## src/rtl/draw_arb_pkg.sv

```systemverilog
// rtl/draw_arb_pkg.sv - shared constants for the draw engine arbiter
package draw_arb_pkg;

    localparam int DEF_N_REQ          = 4;
    localparam int DEF_XW             = 8;
    localparam int DEF_YW             = 7;
    localparam int DEF_CW             = 3;
    localparam int DEF_TIMEOUT_CYCLES = 65535;

    localparam int ST_W = 3;

    localparam logic [ST_W-1:0] IDLE    = 3'd0;
    localparam logic [ST_W-1:0] LAUNCH  = 3'd1;
    localparam logic [ST_W-1:0] RELEASE = 3'd2;
    localparam logic [ST_W-1:0] ACK     = 3'd3;
    localparam logic [ST_W-1:0] ABORT   = 3'd4;

endpackage

```

## src/rtl/draw_arbiter_rr_picker.sv

```systemverilog
// rtl/draw_arbiter_rr_picker.sv - combinational round-robin winner select
module rr_picker #(
    parameter int N_REQ = 4,
    parameter int IW    = 2
) (
    input  logic [N_REQ-1:0] req,
    input  logic [IW-1:0]    rr_ptr,
    output logic [N_REQ-1:0] winner,
    output logic [IW-1:0]    winner_idx,
    output logic             any
);

    // Scan from rr_ptr upward, wrapping, and keep the first set request.
    always_comb begin : pick
        int idx;
        idx        = 0;
        winner     = '0;
        winner_idx = '0;
        any        = 1'b0;
        for (int off = 0; off < N_REQ; off++) begin
            idx = int'(rr_ptr) + off;
            if (idx >= N_REQ) begin
                idx = idx - N_REQ;
            end
            if (!any && req[idx]) begin
                any         = 1'b1;
                winner[idx] = 1'b1;
                winner_idx  = IW'(idx);
            end
        end
    end

endmodule

```

## src/rtl/draw_arbiter.sv

```systemverilog
// rtl/draw_arbiter.sv - round-robin sharing of the draw engine; watchdog under DRAW_ARB_TIMEOUT_EN
module draw_arbiter
    import draw_arb_pkg::*;
#(
    parameter int N_REQ          = DEF_N_REQ,
    parameter int XW             = DEF_XW,
    parameter int YW             = DEF_YW,
    parameter int CW             = DEF_CW,
    parameter int TIMEOUT_CYCLES = DEF_TIMEOUT_CYCLES
) (
    input  logic                clk,
    input  logic                rst,
    input  logic [N_REQ-1:0]    req,
    input  logic [N_REQ*XW-1:0] req_x,
    input  logic [N_REQ*YW-1:0] req_y,
    input  logic [N_REQ*CW-1:0] req_colour,
    output logic [N_REQ-1:0]    ack,
    output logic [N_REQ-1:0]    grant,
    output logic                busy,
    output logic                eng_go,
    output logic [XW-1:0]       eng_x,
    output logic [YW-1:0]       eng_y,
    output logic [CW-1:0]       eng_colour,
    input  logic                eng_done,
    output logic                err
);

    localparam int IW = $clog2(N_REQ);

    logic [ST_W-1:0]  state_q, state_d;
    logic [N_REQ-1:0] grant_q, grant_d;
    logic [IW-1:0]    grant_idx_q, grant_idx_d;
    logic [N_REQ-1:0] ack_q, ack_d;
    logic [IW-1:0]    rr_ptr_q, rr_ptr_d;
    logic             busy_q, busy_d;
    logic             eng_go_q, eng_go_d;
    logic [XW-1:0]    eng_x_q, eng_x_d;
    logic [YW-1:0]    eng_y_q, eng_y_d;
    logic [CW-1:0]    eng_colour_q, eng_colour_d;

`ifdef DRAW_ARB_TIMEOUT_EN
    localparam int CNT_W = $clog2(TIMEOUT_CYCLES + 1);
    logic [CNT_W-1:0] cnt_q, cnt_d;
    logic             err_q, err_d;
    logic             timeout;
    assign timeout = (cnt_q == CNT_W'(TIMEOUT_CYCLES - 1));
`endif

    logic [N_REQ-1:0] pick_winner;
    logic [IW-1:0]    pick_idx;
    logic             pick_any;

    rr_picker #(
        .N_REQ (N_REQ),
        .IW    (IW)
    ) u_picker (
        .req        (req),
        .rr_ptr     (rr_ptr_q),
        .winner     (pick_winner),
        .winner_idx (pick_idx),
        .any        (pick_any)
    );

    // Transaction sequencer: grant and latch, go/done handshake, then one-cycle ack.
    always_comb begin
        state_d      = state_q;
        grant_d      = grant_q;
        grant_idx_d  = grant_idx_q;
        ack_d        = '0;
        rr_ptr_d     = rr_ptr_q;
        eng_go_d     = eng_go_q;
        eng_x_d      = eng_x_q;
        eng_y_d      = eng_y_q;
        eng_colour_d = eng_colour_q;
`ifdef DRAW_ARB_TIMEOUT_EN
        err_d        = err_q;
`endif
        case (state_q)
            IDLE: begin
                if (pick_any) begin
                    state_d      = LAUNCH;
                    grant_d      = pick_winner;
                    grant_idx_d  = pick_idx;
                    eng_go_d     = 1'b1;
                    eng_x_d      = req_x[pick_idx*XW +: XW];
                    eng_y_d      = req_y[pick_idx*YW +: YW];
                    eng_colour_d = req_colour[pick_idx*CW +: CW];
                end
            end
            LAUNCH: begin
                if (eng_done) begin
                    state_d  = RELEASE;
                    eng_go_d = 1'b0;
                end
`ifdef DRAW_ARB_TIMEOUT_EN
                else if (timeout) begin
                    state_d  = ABORT;
                    eng_go_d = 1'b0;
                    err_d    = 1'b1;
                end
`endif
            end
            RELEASE: begin
                if (!eng_done) begin
                    state_d = ACK;
                    ack_d   = grant_q;
                end
`ifdef DRAW_ARB_TIMEOUT_EN
                else if (timeout) begin
                    state_d = ABORT;
                    err_d   = 1'b1;
                end
`endif
            end
`ifdef DRAW_ARB_TIMEOUT_EN
            // The requester is still released after a hung engine.
            ABORT: begin
                state_d = ACK;
                ack_d   = grant_q;
            end
`endif
            ACK: begin
                state_d  = IDLE;
                grant_d  = '0;
                rr_ptr_d = (grant_idx_q == IW'(N_REQ - 1)) ? '0 : grant_idx_q + 1'b1;
            end
            default: begin
                state_d  = IDLE;
                grant_d  = '0;
                eng_go_d = 1'b0;
            end
        endcase
        busy_d = (state_d != IDLE);
    end

`ifdef DRAW_ARB_TIMEOUT_EN
    // Watchdog counts time spent in one handshake state; any state change restarts it.
    always_comb begin
        cnt_d = '0;
        if ((state_d == state_q) && ((state_q == LAUNCH) || (state_q == RELEASE))) begin
            cnt_d = cnt_q + 1'b1;
        end
    end

    // Watchdog registers.
    always_ff @(posedge clk or posedge rst) begin
        if (rst) begin
            cnt_q <= '0;
            err_q <= 1'b0;
        end else begin
            cnt_q <= cnt_d;
            err_q <= err_d;
        end
    end

    assign err = err_q;
`else
    // No watchdog: the comparison is constant false, so err is tied low.
    assign err = (TIMEOUT_CYCLES < 0);
`endif

    // State and output registers; reset drops eng_go without waiting for a clock.
    always_ff @(posedge clk or posedge rst) begin
        if (rst) begin
            state_q      <= IDLE;
            grant_q      <= '0;
            grant_idx_q  <= '0;
            ack_q        <= '0;
            rr_ptr_q     <= '0;
            busy_q       <= 1'b0;
            eng_go_q     <= 1'b0;
            eng_x_q      <= '0;
            eng_y_q      <= '0;
            eng_colour_q <= '0;
        end else begin
            state_q      <= state_d;
            grant_q      <= grant_d;
            grant_idx_q  <= grant_idx_d;
            ack_q        <= ack_d;
            rr_ptr_q     <= rr_ptr_d;
            busy_q       <= busy_d;
            eng_go_q     <= eng_go_d;
            eng_x_q      <= eng_x_d;
            eng_y_q      <= eng_y_d;
            eng_colour_q <= eng_colour_d;
        end
    end

    assign ack        = ack_q;
    assign grant      = grant_q;
    assign busy       = busy_q;
    assign eng_go     = eng_go_q;
    assign eng_x      = eng_x_q;
    assign eng_y      = eng_y_q;
    assign eng_colour = eng_colour_q;

endmodule
```

## config.mk

```make
export PLATFORM = ihp-sg13g2
export DESIGN_NAME = draw_arbiter
export DESIGN_NICKNAME = d
export VERILOG_FILES = /design/src/rtl/draw_arb_pkg.sv /design/src/rtl/draw_arbiter_rr_picker.sv /design/src/rtl/draw_arbiter.sv
export SDC_FILE = /design/constraint.sdc
export NUM_CORES = 1
export LEC_CHECK = 0
export ABC_AREA = 1
export BUFFER_PORTS_ARGS = -buffer_cell sg13g2_buf_2
export CAP_MARGIN = 20
export CORE_UTILIZATION = 54
export DETAILED_ROUTE_END_ITERATION = 7
export GPL_ROUTABILITY_DRIVEN = 0
export MAX_ROUTING_LAYER = Metal4
export PLACE_DENSITY = 0.87
export SYNTH_ARGS = -nofsm -noshare
export SYNTH_HDL_FRONTEND = slang
export SYNTH_SLANG_ARGS = --single-unit
```

## constraint.sdc

```tcl
create_clock -name clk -period 3.9 [get_ports clk]
set_input_delay 0.39 -clock clk [delete_from_list [all_inputs] [get_ports clk]]
set_output_delay 0.39 -clock clk [all_outputs]
set_load 0.005 [all_outputs]
```

## ihp-sg13g2_excerpts/config.mk

```make
# Some lines of ihp-sg13g2/config.mk
# The design's config.mk overrides what is set with ?=.
export DONT_USE_CELLS += \
sg13g2_lgcp_1 \
sg13g2_sighold \
sg13g2_slgcp_1 \
sg13g2_dfrbp_2
export IO_PLACER_V ?= Metal2
export IO_PLACER_H ?= Metal3
export CORE_MARGIN ?= 17.5
export PLACE_DENSITY ?= 0.65
export MIN_ROUTING_LAYER    ?= Metal2
export MAX_ROUTING_LAYER    ?= Metal5
```

## ihp-sg13g2_excerpts/tech.lef

```lef
# Some lines of ihp-sg13g2/lef/sg13g2_tech.lef
LAYER Metal2
  TYPE ROUTING ;
  DIRECTION VERTICAL ;
  PITCH 0.48 ;
  WIDTH 0.20 ;
END Metal2
LAYER Metal3
  TYPE ROUTING ;
  DIRECTION HORIZONTAL ;
  PITCH 0.42 ;
  WIDTH 0.20 ;
END Metal3
LAYER Metal4
  TYPE ROUTING ;
  DIRECTION VERTICAL ;
  PITCH 0.48 ;
  WIDTH 0.20 ;
END Metal4
LAYER Metal5
  TYPE ROUTING ;
  DIRECTION HORIZONTAL ;
  PITCH 0.42 ;
  WIDTH 0.20 ;
END Metal5
# Some lines of ihp-sg13g2/lef/sg13g2_stdcell.lef
SITE CoreSite
  CLASS CORE ;
  SIZE 0.48 BY 3.78 ;
END CoreSite
```

## ihp-sg13g2_excerpts/setRC.tcl

```tcl
# Some lines of ihp-sg13g2/setRC.tcl
# Resistance in kohm and capacitance in pF, per um of wire. Final timing uses extracted values instead.
set_layer_rc -layer Metal2 -resistance 2.53519E-03 -capacitance 1.69121E-04
set_layer_rc -layer Metal3 -resistance 1.54329E-03 -capacitance 1.82832E-04
set_layer_rc -layer Metal4 -resistance 6.31424E-04 -capacitance 1.66454E-04
set_layer_rc -layer Metal5 -resistance 6.84051E-04 -capacitance 8.57431E-05
set_wire_rc -signal -resistance 2.07259E-03 -capacitance 1.73072E-04
set_wire_rc -clock -resistance 2.48603E-03 -capacitance 1.44812E-04
```

## ihp-sg13g2_excerpts/cells.lib

```liberty
/* Parts of the Liberty data used for synthesis and timing (excerpt, values as in the source). It
   holds, for a selection of cell families, the type with the most instances after synthesis (run
   1). It also covers part of the worst setup path after layout (run 1). Some of that path's arcs
   have their delay table, with only the index points near the path's slews and loads. Other cells,
   attributes and tables are omitted. */
/* ihp-sg13g2/lib/sg13g2_stdcell_typ_1p20V_25C.lib */
library (sg13g2_stdcell_typ_1p20V_25C) {
  delay_model : table_lookup;
  capacitive_load_unit (1,pf);
  leakage_power_unit : "1pW";
  time_unit : "1ns";
  voltage_unit : "1V";
  input_threshold_pct_fall : 50;
  input_threshold_pct_rise : 50;
  nom_temperature : 25;
  nom_voltage : 1.2;
  output_threshold_pct_fall : 50;
  output_threshold_pct_rise : 50;
  slew_lower_threshold_pct_fall : 20;
  slew_lower_threshold_pct_rise : 20;
  slew_upper_threshold_pct_fall : 80;
  slew_upper_threshold_pct_rise : 80;
  operating_conditions (sg13g2_stdcell_typ_1p20V_25C) {
    process : 1;
    temperature : 25;
    voltage : 1.2;
  }
  lu_table_template (TIMING_DELAY_7x7ds1) {
    variable_1 : input_net_transition;
    variable_2 : total_output_net_capacitance;
  }
  cell (sg13g2_buf_1) {
    area : 7.2576;
    pin (X) {
      direction : "output";
      function : "A";
      timing () {
        related_pin : "A";
        timing_sense : positive_unate;
        timing_type : combinational;
        cell_fall (TIMING_DELAY_7x7ds1) {
          index_1 ("0.0186, 0.0966");
          index_2 ("0.039, 0.0648");
          values ( \
            "0.142774, 0.200168", \
            "0.177085, 0.234525" \
          );
        }
      }
    }
    pin (A) {
      direction : "input";
      capacitance : 0.00226339;
    }
  }
  cell (sg13g2_dfrbpq_1) {
    area : 48.9888;
    cell_leakage_power : 510.516;
    pin (Q) {
      direction : "output";
      function : "IQ";
      timing () {
        related_pin : "CLK";
        timing_sense : non_unate;
        timing_type : rising_edge;
        cell_fall (TIMING_DELAY_7x7ds1) {
          index_1 ("0.0186, 0.0966");
          index_2 ("0.001, 0.0234, 0.039, 0.0648");
          values ( \
            "0.154285, 0.209118, 0.243731, 0.300859", \
            "0.191894, 0.246853, 0.281603, 0.338701" \
          );
        }
      }
    }
    pin (CLK) {
      direction : "input";
      capacitance : 0.00276968;
    }
    pin (D) {
      direction : "input";
      capacitance : 0.00141962;
    }
    pin (RESET_B) {
      direction : "input";
      capacitance : 0.00508666;
    }
    ff (IQ,IQN) {
      clear : "RESET_B'";
      clocked_on : "CLK";
      next_state : "D";
    }
  }
  cell (sg13g2_inv_1) {
    area : 5.4432;
    cell_leakage_power : 63.0032;
    pin (Y) {
      direction : "output";
      function : "!(A)";
      timing () {
        related_pin : "A";
        timing_sense : negative_unate;
        timing_type : combinational;
        cell_fall (TIMING_DELAY_7x7ds1) {
          index_1 ("0.0966, 0.174");
          index_2 ("0.001, 0.0234");
          values ( \
            "0.0396842, 0.11785", \
            "0.0504068, 0.151895" \
          );
        }
      }
    }
    pin (A) {
      direction : "input";
      capacitance : 0.00286745;
    }
  }
  cell (sg13g2_nand2_1) {
    area : 7.2576;
    cell_leakage_power : 81.2456;
    pin (Y) {
      direction : "output";
      function : "!(A*B)";
    }
    pin (A) {
      direction : "input";
      capacitance : 0.00288593;
    }
    pin (B) {
      direction : "input";
      capacitance : 0.00297812;
    }
  }
  cell (sg13g2_nand3_1) {
    area : 9.072;
    pin (Y) {
      direction : "output";
      function : "!(A*B*C)";
      timing () {
        related_pin : "A";
        timing_sense : negative_unate;
        timing_type : combinational;
        cell_rise (TIMING_DELAY_7x7ds1) {
          index_1 ("0.0186, 0.0966");
          index_2 ("0.001, 0.0234, 0.039");
          values ( \
            "0.0256186, 0.0893872, 0.132626", \
            "0.0492942, 0.132368, 0.176997" \
          );
        }
      }
    }
    pin (A) {
      direction : "input";
      capacitance : 0.00287977;
    }
    pin (B) {
      direction : "input";
      capacitance : 0.00300949;
    }
    pin (C) {
      direction : "input";
      capacitance : 0.00297917;
    }
  }
  cell (sg13g2_nor2_1) {
    area : 7.2576;
    cell_leakage_power : 82.9235;
    pin (Y) {
      direction : "output";
      function : "!(A+B)";
      timing () {
        related_pin : "A";
        timing_sense : negative_unate;
        timing_type : combinational;
        cell_rise (TIMING_DELAY_7x7ds1) {
          index_1 ("0.0966, 0.174, 0.3294");
          index_2 ("0.001, 0.0234, 0.039");
          values ( \
            "0.0656106, 0.20404, 0.294121", \
            "0.078468, 0.231196, 0.322426", \
            "0.0942048, 0.278964, 0.376611" \
          );
        }
      }
      timing () {
        related_pin : "B";
        timing_sense : negative_unate;
        timing_type : combinational;
        cell_rise (TIMING_DELAY_7x7ds1) {
          index_1 ("0.0186, 0.0966");
          index_2 ("0.001, 0.0234, 0.039");
          values ( \
            "0.0354437, 0.167884, 0.257977", \
            "0.0583183, 0.203188, 0.293381" \
          );
        }
      }
    }
    pin (A) {
      direction : "input";
      capacitance : 0.00304068;
    }
    pin (B) {
      direction : "input";
      capacitance : 0.00291906;
    }
  }
  cell (sg13g2_o21ai_1) {
    area : 9.072;
    cell_leakage_power : 126.64;
    pin (Y) {
      direction : "output";
      function : "!((A1+A2)*B1)";
    }
    pin (A1) {
      direction : "input";
      capacitance : 0.00337155;
    }
    pin (A2) {
      direction : "input";
      capacitance : 0.0033406;
    }
    pin (B1) {
      direction : "input";
      capacitance : 0.00320963;
    }
  }
}
```

---- Use of the excerpt's cells after synthesis (run 1) ----
instances and area
  cell              count  area (µm²)
  nand2_1           76     551.6
  nand3_1           66     598.8
  inv_1             36     196.0
  dfrbpq_1          34     1665.6
  nor2_1            15     108.9
  o21ai_1           11     99.8
  buf_1             7      50.8
  other types (17)  95     985.2
  total             340    4256.5

---- Slew, load and delay along the final worst setup path (run 1) ----
Loads are pin plus wire capacitance. Wire resistance can move a delay away from a plain table lookup.
start of the path
  path type ............................... reg-to-reg
  launch clock arrival .................... 0.2120 ns
arcs
  cell      pins      transitions   input wire delay (ns)  input transition (ns)  fanout  load (pF)  arc delay (ns)  output arrival (ns)
  dfrbpq_1  CLK -> Q  rise -> fall  0.0000                 0.0401                 5       0.0272     0.2277          0.4397
  buf_1     A -> X    fall -> fall  0.0004                 0.0891                 8       0.0398     0.1752          0.6154
  nor2_1    A -> Y    fall -> rise  0.0002                 0.1281                 3       0.0127     0.1463          0.7618
  inv_1     A -> Y    rise -> fall  0.0001                 0.1271                 1       0.0034     0.0534          0.8153
  nand2_1   A -> Y    fall -> rise  0.0000                 0.0359                 2       0.0114     0.0592          0.8745
  nand2_2   A -> Y    rise -> fall  0.0002                 0.0664                 3       0.0144     0.0736          0.9482
  nor2_1    B -> Y    fall -> rise  0.0001                 0.0599                 2       0.0092     0.0986          1.0470
  nand2_1   B -> Y    rise -> fall  0.0001                 0.0964                 2       0.0075     0.0904          1.1374
  nand3_1   A -> Y    fall -> rise  0.0001                 0.0604                 6       0.0260     0.1196          1.2571
  nand2_2   A -> Y    rise -> fall  0.0003                 0.1270                 7       0.0284     0.1313          1.3887
  inv_2     A -> Y    fall -> rise  0.0002                 0.1102                 3       0.0174     0.0696          1.4585
  buf_1     A -> X    rise -> rise  0.0004                 0.0566                 8       0.0357     0.1659          1.6248
  buf_1     A -> X    rise -> rise  0.0001                 0.1509                 8       0.0402     0.2111          1.8360
  nand2b_1  B -> Y    rise -> fall  0.0004                 0.1692                 1       0.0084     0.1148          1.9512
  nand3_1   A -> Y    fall -> rise  0.0001                 0.0754                 1       0.0045     0.0552          2.0065
  nand3_1   B -> Y    rise -> fall  0.0000                 0.0527                 1       0.0036     0.0808          2.0873
end of the path
  arrival time ............................ 2.0874 ns
  required time ........................... 3.9872 ns
  path slack .............................. 1.8998 ns

==> results.md, run 1 <==
* Hold_sp: eng_x[2]$_DFFE_PP0P_
* Seq pwr share at 39.1%
* CP Capture Type: register
* Antenna violations before repair at 0
* Initial DRC Count at 138
* Core area at 0.00768 mm^2
* Synth Cell Area at 0.00426 mm^2
* Fmax at 0.500 GHz
* Register area share after synthesis at 39.1%
* Relative slew margins at 90.8%
* Crit Reg-Reg Startpoint: rr_ptr_q[0]$_DFFE_PP0P_
* Detailed-route DRC error count at 0
* Outcome: completed
* Vias per inst at 5.26
* Tightest Pin Transition at 231 ps
* Max Cap Viol at 0
* Worst-skew pair later-pin latency at 210 ps
* Power per cell area at 356 mW/mm^2
* Static Leakage at 173 nW
* Total Power at 1.91 mW
* Fin. Hold Viols at 0
* Syn_nets at 419
* Slew Viols, Final at 0
* Diodes inserted at 0
* Buffers on Ports at 106
* Min Clock Period, post-route at 2000 ps
* Critical Path Source Type: register
* CTS sink cnt at 34
* Die Area at 0.0153 mm^2
* Initial Util at 55.4%
* All-Layer GR Usage at 12.1%
* Tap cell count at 0
* Final-report setup violation count at 0
* Clk pwr share at 8.9%
* Arrival time worst endpoint at 2090 ps
* Final net count at 544
* Antenna Nets Post-Route at 0
* Cts-stage hold buffer count at 0
* Syn Area/Cell at 12.5 um^2
* First drt pass iteration count at 4
* Post-CTS sizing at 0
* Clk slew on worst S/H paths at 40 ps
* Cells after Synth at 340
* H-tree depth at 3
* Net switching power at 0.742 mW
* Multi-input gate area at 0.00216 mm^2
* P_int at 1.16 mW
* Tcrit/Tclk final at 51.3%
* Via count at 2467
* Synthesized flop and latch total at 34
* Peak supply drop at 4160 uV
* First-pass GRT wire length at 15500 um
* WL/cell at 21.0 um
* Share of layout cells above drive strength 1 at 27.3%
* Unique masters post-synth at 24
* RSZ-0062 raised after global routing: false
* Critical path type: register to register
* Pins over their fanout limit at 0
* Die height at 124 um
* Die width at 124 um
* Largest net degree at the start of global routing at 9
* Hold Crit Class: register to register
* Comb pwr share at 52.0%
* CTS Buf Count at 9
* Area growth from synthesis to final layout at 25.8%
* CTS tree: done
* CTS max path bufs at 2
* # IOs at 108
* CP Max Fanout at 8
* Critical path startpoint: rr_ptr_q[0]$_DFFE_PP0P_
* Clock root buffer: buf_4
* Setup bufs post-CTS at 0
* Switching Share at 38.9%
* Register area at 0.00167 mm^2
* Vias in the first global route at 2519
* Hpwl dp at 8270 um
* Layout filler cell count at 417
* Worst Skew at 7.53 ps
* Total grt overflow at 0
* Required @ worst endpoint at 3990 ps
* Final wirelength at 9830 um
* Synthesis Warnings at 1
* Site row count at 23
* Final setup TNS at 0 ps
worst paths after layout:
path | end | slack [ps] | cells after the start
worst max-delay path | eng_colour[1]$_DFFE_PP0P_ | 1900 | 15
worst min-delay path | eng_x[2]$_DFFE_PP0P_ | 300 | 2
worst max register to register | eng_colour[1]$_DFFE_PP0P_ | 1900 | 15
worst min register to register | eng_x[2]$_DFFE_PP0P_ | 300 | 2
max in group asynchronous | ack[0]$_DFF_PP0_ | 2880 | 4
min in group asynchronous | eng_x[3]$_DFFE_PP0P_ | 520 | 2
layer usage:
metal / up-vias / track usage (%) / wire [um]
Metal1: 1342 / - / -
Metal4: 0 / 0.154 / 294
Metal2: 1058 / 25.4 / 6020
Metal5: - / - / 0
Metal3: 67 / 11.2 / 3520
registers in the layout (all words and copies together) (netlist names), 2 cells and up:
register,cells
eng_x,8
rr_ptr_q,2
state_q,2
eng_colour,3
ack,4
eng_y,7
grant,4
grant_idx_q,2
cell usage in the layout, fill, tap and decap left out, drive strengths merged:
cell / instances
a22oi: 1
dfrbpq: 34
buf: 139
nor4: 1
xor2: 1
o21ai: 11
nand2b: 59
tielo: 1
a21oi: 1
nand3: 66
xnor2: 2
nand3b: 1
inv: 45
a21o: 2
nor2: 20
nor3: 5
nand2: 80
critical path, cell delays in order, from the launching register on:
cell      delay [ps]
dfrbpq_1         230
buf_1            180
nor2_1           150
inv_1             50
nand2_1           60
nand2_2           70
nor2_1           100
nand2_1           90
nand3_1          120
nand2_2          130
inv_2             70
buf_1            170
buf_1            210
nand2b_1         110
nand3_1           60
nand3_1           80
power groups by stage:
| stage | Sequential, mW | Combinational (mW) | Clock [mW] |
|---|---|---|---|
| 2_1_floorplan | 0.740 | 0.763 | 0 |
| 3_3_place_gp | 0.749 | 0.950 | 0 |
| 3_5_place_dp | 0.750 | 0.979 | 0 |
| 4_1_cts | 0.747 | 0.984 | 0.173 |
| 5_1_grt | 0.756 | 1.12 | 0.186 |
| 6_report | 0.746 | 0.991 | 0.170 |
cells by family (layout without fill, tap and decap cells):
logic type,count (synthesis),in the layout,share of synthesized area (%)
simple gates,232,232,46.3
xor+xnor,3,3,1.02
other cells,1,1,0.171
compound gates,15,15,3.41
flops,34,34,39.1
buf+inv,55,184,9.93
synth_stat cells (all sizes together):
master   n  area [um^2]
a21o     2         25.4
a21oi    1         9.07
a22oi    1         10.8
buf     16          201
dfrbpq  34         1670
inv     39          221
nand2   80          595
nand2b  59          535
nand3   66          599
nand3b   1         12.7
nor2    20          163
nor3     5         45.4
nor4     1         21.8
o21ai   11         99.8
tielo    1         7.26
xnor2    2         29.0
xor2     1         14.5
per-stage QoR:
stage / util, % / hold slack (ps) / worst slack [ps] / area [um^2] / cells
floorplan: - / 276 / 2470 / 4260 / 340
global placement: 67.6 / 288 / 2020 / 5190 / 454
detailed placement: 67.6 / 289 / 1950 / 5190 / 454
CTS: 69.7 / 301 / 1930 / 5350 / 469
global route: 69.7 / 312 / 1700 / 5350 / 469
finish: 69.7 / 301 / 1900 / 5350 / 469
final cells by class:
cell class,count,share of cell area [%]
Multi-Input combinational cell,250,40.4
Sequential cell,34,31.1
Timing Repair Buffer,130,21.2
Inverter,39,4.13
Clock buffer,9,2.44
Clock inverter,6,0.610
Tie cell,1,0.136
Note: power is estimated with default switching activity, not from simulation.
==> run 2, diff against run 1 <==
--- a/config.mk
+++ b/config.mk
@@ -8,11 +8,11 @@
 export ABC_AREA = 1
 export BUFFER_PORTS_ARGS = -buffer_cell sg13g2_buf_2
 export CAP_MARGIN = 20
-export CORE_UTILIZATION = 54
+export CORE_UTILIZATION = 45
 export DETAILED_ROUTE_END_ITERATION = 7
 export GPL_ROUTABILITY_DRIVEN = 0
 export MAX_ROUTING_LAYER = Metal4
-export PLACE_DENSITY = 0.87
+export PLACE_DENSITY = 0.77
 export SYNTH_ARGS = -nofsm -noshare
 export SYNTH_HDL_FRONTEND = slang
 export SYNTH_SLANG_ARGS = --single-unit
==> constraint.sdc (replaced) <==
create_clock -name clk -period 1.6 [get_ports clk]
set_input_delay 0.16 -clock clk [delete_from_list [all_inputs] [get_ports clk]]
set_output_delay 0.16 -clock clk [all_outputs]
set_load 0.005 [all_outputs]
==> run 2 against run 1 <==
Clock power grew to 2.5 times the previous value. Clock skew shrank 1.6 ps. Final cell count grew 3.6%. Global-route usage shrank 0.86 points. Register-to-register slack lost 1800 ps. Critical endpoint is now eng_x[1]$_DFFE_PP0P_.
==> results.md, run 2 (synthesis results as in run 1) <==
* Hpwl dp at 8470 um (was 8270 um)
* RSZ-0062 raised after global routing: true (was false)
* CP Max Fanout at 8 (unchanged)
* Commonest non-fill, non-tap cell in the layout: buf_2 (unchanged)
* # IOs at 108 (unchanged)
* Required @ worst endpoint at 1700 ps (was 3990 ps)
* Tap cell count at 0 (unchanged)
* Initial Util at 46.5% (was 55.4%)
* Total Power at 5.01 mW (was 1.91 mW)
* Hold Crit Class: input pin to register (was register to register)
* First drt pass iteration count at 4 (unchanged)
* Share of layout cells above drive strength 1 at 31.3% (was 27.3%)
* Setup ws final at 82.9 ps (was 1900 ps)
* Pins over their fanout limit at 0 (unchanged)
* CTS sink cnt at 34 (unchanged)
* Worst Skew at 5.90 ps (was 7.53 ps)
* Die Area at 0.0175 mm^2 (was 0.0153 mm^2)
* First-pass GRT wire length at 16000 um (was 15500 um)
* Arrival time worst endpoint at 1610 ps (was 2090 ps)
* Vias per inst at 5.16 (was 5.26)
* Most frequent cells in the layout: buf_2, nand2_1, nand3_1 (unchanged)
* Setup WS pre-CTS at 43.4 ps (was 1950 ps)
* Site row count at 25 (was 23)
* Vias in the first global route at 2530 (was 2519)
* Initial DRC Count at 268 (was 138)
* Outcome: completed (unchanged)
* H-tree depth at 3 (unchanged)
* Die height at 132 um (was 124 um)
* Power per cell area at 896 mW/mm^2 (was 356 mW/mm^2)
* Relative slew margins at 90.9% (was 90.8%)
* Peak supply drop at 13700 uV (was 4160 uV)
* Tightest Pin Transition at 229 ps (was 231 ps)
* Core area at 0.00916 mm^2 (was 0.00768 mm^2)
* Antenna violations before repair at 0 (unchanged)
* Via count at 2506 (was 2467)
* Cts-stage hold buffer count at 0 (unchanged)
* Largest register FFs at 8 (unchanged)
* CTS Buf Count at 9 (unchanged)
* Placed inst area at 0.00529 mm^2 (was 0.00519 mm^2)
* Post-placement cell count at 464 (was 454)
* Clk slew on worst S/H paths at 40 ps (about the same)
* Fin cells at 486 (was 469)
* Critical path type: register to register (unchanged)
* Clock root buffer: buf_4 (unchanged)
* CTS tree: done (unchanged)
* CTS max path bufs at 2 (unchanged)
* Max Cap Viol at 0 (unchanged)
* Finished Cell Area at 0.00559 mm^2 (was 0.00535 mm^2)
* Final wirelength at 10300 um (was 9830 um)
* Slew Viols, Final at 0 (unchanged)
* CP Capture Type: register (unchanged)
* Fin. Hold Viols at 0 (unchanged)
* Diodes inserted at 0 (unchanged)
* Final net count at 561 (was 544)
* Layout filler cell count at 539 (was 417)
* Area growth from synthesis to final layout at 31.4% (was 25.8%)
* Fmax at 0.659 GHz (was 0.500 GHz)
* Total grt overflow at 0 (unchanged)
* Antenna Nets Post-Route at 0 (unchanged)
* Buffers on Ports at 106 (unchanged)
* Largest net degree at the start of global routing at 9 (unchanged)
* Critical Path Source Type: register (unchanged)
* Min Clock Period, post-route at 1520 ps (was 2000 ps)
* Static Leakage at 250 nW (was 173 nW)
* WL/cell at 21.2 um (was 21.0 um)
* All-Layer GR Usage at 11.3% (was 12.1%)
* Worst-skew pair later-pin latency at 220 ps (was 210 ps)
* Die width at 132 um (was 124 um)
* Final-report setup violation count at 0 (unchanged)
* Final setup TNS at 0 ps (unchanged)
* Tcrit/Tclk final at 94.8% (was 51.3%)
* Detailed-route DRC error count at 0 (unchanged)
==> run 2: cell types whose count changed in the layout (fill, tap and decap cells not counted) <==
cell	delta
buf_8	+2
buf_1	+2
nor2_2	+4
buf_2	+8
nand2_2	+4
nand2_1	-4
dfrbpq_1	-1
buf_4	+5
nor2_1	-4
dfrbpq_2	+1
==> run 2: path summary, 6_finish.rpt <==
kind / startpoint / endpoint / slack [ps] / depth (start not counted)
worst max-delay path: rr_ptr_q[0]$_DFFE_PP0P_ / eng_x[1]$_DFFE_PP0P_ / 80 / 13
worst min-delay path: eng_done / ack[3]$_DFF_PP0_ / 110 / 2
worst max register to register: rr_ptr_q[0]$_DFFE_PP0P_ / eng_x[1]$_DFFE_PP0P_ / 80 / 13
worst min register to register: eng_y[6]$_DFFE_PP0P_ / eng_y[6]$_DFFE_PP0P_ / 300 / 2
max in group asynchronous: rst / eng_y[0]$_DFFE_PP0P_ / 900 / 4
min in group asynchronous: rst / eng_y[2]$_DFFE_PP0P_ / 250 / 2
==> run 2: power by group <==
group | internal (mW) | switching (mW)
clock network | 0.217 | 0.210
logic | 1.21 | 1.56
registers | 1.69 | 0.127
total | 3.11 | 1.89
==> run 2: final cells by class <==
class / count / area (um^2) / area share [%]
clock buffers: 9 / 131 / 2.34
clock inverters: 6 / 32.7 / 0.584
inverters: 39 / 221 / 3.96
multi-input cells: 250 / 2190 / 39.2
flip-flops and latches: 34 / 1670 / 29.8
tie cells: 1 / 7.26 / 0.130
repair buffers: 147 / 1340 / 24.0
==> run 2: per-layer routing <==
| layer | routed length [um] | GRT usage, % | up-vias |
|---|---|---|---|
| Metal4 | 392 | 0 | 0 |
| Metal5 | 0 | - | - |
| Metal1 | - | - | 1377 |
| Metal2 | 6160 | 23.3 | 1067 |
| Metal3 | 3750 | 10.8 | 62 |
==> run 2: worst max-delay path: stages (launching register included) <==
cell,delay [ps]
dfrbpq_2,210
buf_8,90
xnor2_1,160
nand2_2,100
inv_1,50
nor2_2,50
nand2_2,40
nand3_1,150
nand2_2,120
buf_8,110
buf_4,100
nand2b_1,70
nand3_1,70
nand3_1,80
==> run 2: through the flow <==
stage          util, %  hold WS (ps)
6_report          61.0           108
5_1_grt           61.0          93.2
4_1_cts           59.5          96.6
3_5_place_dp      57.7           285
3_3_place_gp      57.7           289
2_1_floorplan        -           218
==> run 2: repair_timing <==
action,4_1_cts,5_1_grt
gates resized for setup,0,25
endpoints found under the setup margin,0,18
setup buffers,0,7
==> run 3, diff against run 2 <==
--- a/config.mk
+++ b/config.mk
@@ -13,6 +13,7 @@
 export GPL_ROUTABILITY_DRIVEN = 0
 export MAX_ROUTING_LAYER = Metal4
 export PLACE_DENSITY = 0.77
+export SETUP_SLACK_MARGIN = 0.5
 export SYNTH_ARGS = -nofsm -noshare
 export SYNTH_HDL_FRONTEND = slang
 export SYNTH_SLANG_ARGS = --single-unit
==> run 3 against run 2 <==
Utilization grew 4.7 points. Fmax grew 4.5%. Count of clock-buffer cells in the layout is the same. Critical path type unchanged. Die area is the same. Final cell count grew 3.9%. Hold slack gained 12 ps. Via count grew 4.6%. Sequential cell count is the same. Global-route usage grew 0.57 points. First-iteration DRC count shrank 17%.
==> results.md, run 3 (synthesis results as in run 1) <==
* Outcome: completed (unchanged)
* Tightest Pin Transition at 214 ps (was 229 ps)
* Buffers on Ports at 106 (unchanged)
* Final-report setup violation count at 0 (unchanged)
* Vias per inst at 5.19 (was 5.16)
* Diodes inserted at 0 (unchanged)
* Clock root buffer: buf_4 (unchanged)
* Antenna violations before repair at 0 (unchanged)
* CP Max Fanout at 8 (unchanged)
* Die Area at 0.0175 mm^2 (unchanged)
* Metal4 Use GR at 0.269% (was 0%)
* Site row count at 25 (unchanged)
* Reg2reg path depth at 14 (was 13)
* CTS sink cnt at 34 (unchanged)
* Max Cap Viol at 0 (unchanged)
* Largest register FFs at 8 (unchanged)
* Total grt overflow at 0 (unchanged)
* CP Capture Type: register (unchanged)
* Multi-input gate area at 0.00224 mm^2 (was 0.00219 mm^2)
* Fmax at 0.689 GHz (was 0.659 GHz)
* Critical Path Source Type: register (unchanged)
* Layout filler cell count at 504 (was 539)
* Slew Viols, Final at 0 (unchanged)
* Arrival time worst endpoint at 1550 ps (was 1610 ps)
* Final wirelength at 10900 um (was 10300 um)
* WL/cell at 21.6 um (was 21.2 um)
* Critical path type: register to register (unchanged)
* Fin. Hold Viols at 0 (unchanged)
* H-tree depth at 3 (unchanged)
* Largest net degree at the start of global routing at 9 (unchanged)
* Busiest metal layer after global routing: Metal2 (unchanged)
* Tap cell count at 0 (unchanged)
* End point of the critical path: eng_y[2]$_DFFE_PP0P_ (was eng_x[1]$_DFFE_PP0P_)
* Antenna Nets Post-Route at 0 (unchanged)
* CTS tree: done (unchanged)
* Crit Reg-Reg Startpoint: rr_ptr_q[0]$_DFFE_PP0P_ (unchanged)
* Grt Metal2 use at 24.5% (was 23.3%)
* Tcrit/Tclk final at 90.8% (was 94.8%)
* Register area at 0.00167 mm^2 (about the same)
* Worst Skew at 7.43 ps (was 5.90 ps)
* Area growth from synthesis to final layout at 41.6% (was 31.4%)
* Detailed-route DRC error count at 0 (unchanged)
* Vias in the first global route at 2654 (was 2530)
* Required @ worst endpoint at 1700 ps (about the same)
* Critical path startpoint: rr_ptr_q[0]$_DFFE_PP0P_ (unchanged)
* First drt pass iteration count at 4 (unchanged)
* Worst-skew pair later-pin latency at 220 ps (about the same)
* Clk slew on worst S/H paths at 40 ps (about the same)
* Pins over their fanout limit at 0 (unchanged)
* Grt Metal3 use at 11.0% (was 10.8%)
* Hold Crit Class: input pin to register (unchanged)
* Initial Util at 46.5% (unchanged)
* Share of layout cells above drive strength 1 at 35.8% (was 31.3%)
* R2R Path End: eng_y[2]$_DFFE_PP0P_ (was eng_x[1]$_DFFE_PP0P_)
* Die height at 132 um (unchanged)
* Initial DRC Count at 222 (was 268)
* Via count at 2622 (was 2506)
* First-pass GRT wire length at 17100 um (was 16000 um)
* CTS max path bufs at 2 (unchanged)
* Hpwl dp at 8610 um (was 8470 um)
* CTS Buf Count at 9 (unchanged)
* Cts-stage hold buffer count at 0 (unchanged)
* Min Clock Period, post-route at 1450 ps (was 1520 ps)
* Relative slew margins at 91.5% (was 90.9%)
* All-Layer GR Usage at 11.8% (was 11.3%)
* Die width at 132 um (unchanged)
* RSZ-0062 raised after global routing: true (unchanged)
* Core area at 0.00916 mm^2 (unchanged)
* Final setup TNS at 0 ps (unchanged)
* Final net count at 580 (was 561)
* # IOs at 108 (unchanged)
* Flop2flop setup slack at 150 ps (was 80 ps)
* Commonest non-fill, non-tap cell in the layout: buf_2 (unchanged)
* Most frequent cells in the layout: buf_2, nand3_1, nand2_1 (was buf_2, nand2_1, nand3_1)
-- run 3: cell count changes in the layout (fill, tap and decap cells not counted), sizes merged --
cell	before	now
buf	156	175
-- run 3: worst max-delay path: stages, from the launching register on --
cell and delay (ps):
dfrbpq_2 210, buf_8 90, xnor2_1 150, nand2_2 110, inv_2 50, nor2_2 50, nand2_2 40, nand3_1 130
nand2_2 60, buf_8 100, buf_1 80, buf_1 70, nand2b_1 80, nand3_1 70, nand3_1 60
-- run 3: worst min path at each step --
| stage | startpoint | to | slack [ps] | cells past startpoint |
|---|---|---|---|---|
| 2_1_floorplan | eng_done | ack[3]$_DFF_PP0_ | 220 | 1 |
| 3_3_place_gp | eng_y[6]$_DFFE_PP0P_ | eng_y[6]$_DFFE_PP0P_ | 280 | 2 |
| 3_5_place_dp | eng_y[6]$_DFFE_PP0P_ | eng_y[6]$_DFFE_PP0P_ | 290 | 2 |
| 4_1_cts | eng_done | ack[3]$_DFF_PP0_ | 100 | 2 |
| 5_1_grt | eng_done | ack[3]$_DFF_PP0_ | 100 | 2 |
| 6_report | eng_done | ack[3]$_DFF_PP0_ | 120 | 2 |
-- run 3: metal layers --
metal / wire, um / up-vias
Metal1: - / 1421
Metal3: 3830 / 82
Metal4: 431 / 0
Metal5: 0 / -
Metal2: 6660 / 1119
-- run 3: area by class of cell --
class / count / area share (%)
Sequential cell: 34 / 27.7
Tie cell: 1 / 0.120
Clock buffer: 9 / 2.17
Clock inverter: 6 / 0.542
Timing Repair Buffer: 166 / 28.4
Inverter: 39 / 3.82
Multi-Input combinational cell: 250 / 37.2
-- run 3: repair_timing --
action	CTS	global route
resized for setup	38	22
pin swaps	9	27
endpoints found under the setup margin	27	27
setup buffers	19	9
-- run 3: stage by stage --
step	utilization [%]	worst slack (ps)	hold WS (ps)	cell area [um^2]	instances
2_1_floorplan	-	312	218	4330	340
3_3_place_gp	58.0	146	284	5310	462
3_5_place_dp	58.0	70.2	286	5310	462
4_1_cts	63.4	217	105	5810	496
5_1_grt	65.8	32.5	101	6030	505
6_report	65.8	148	120	6030	505
Power of run 3 is not shown: default switching activity piles up to over one toggle a cycle in this logic, so the estimate is an artifact.
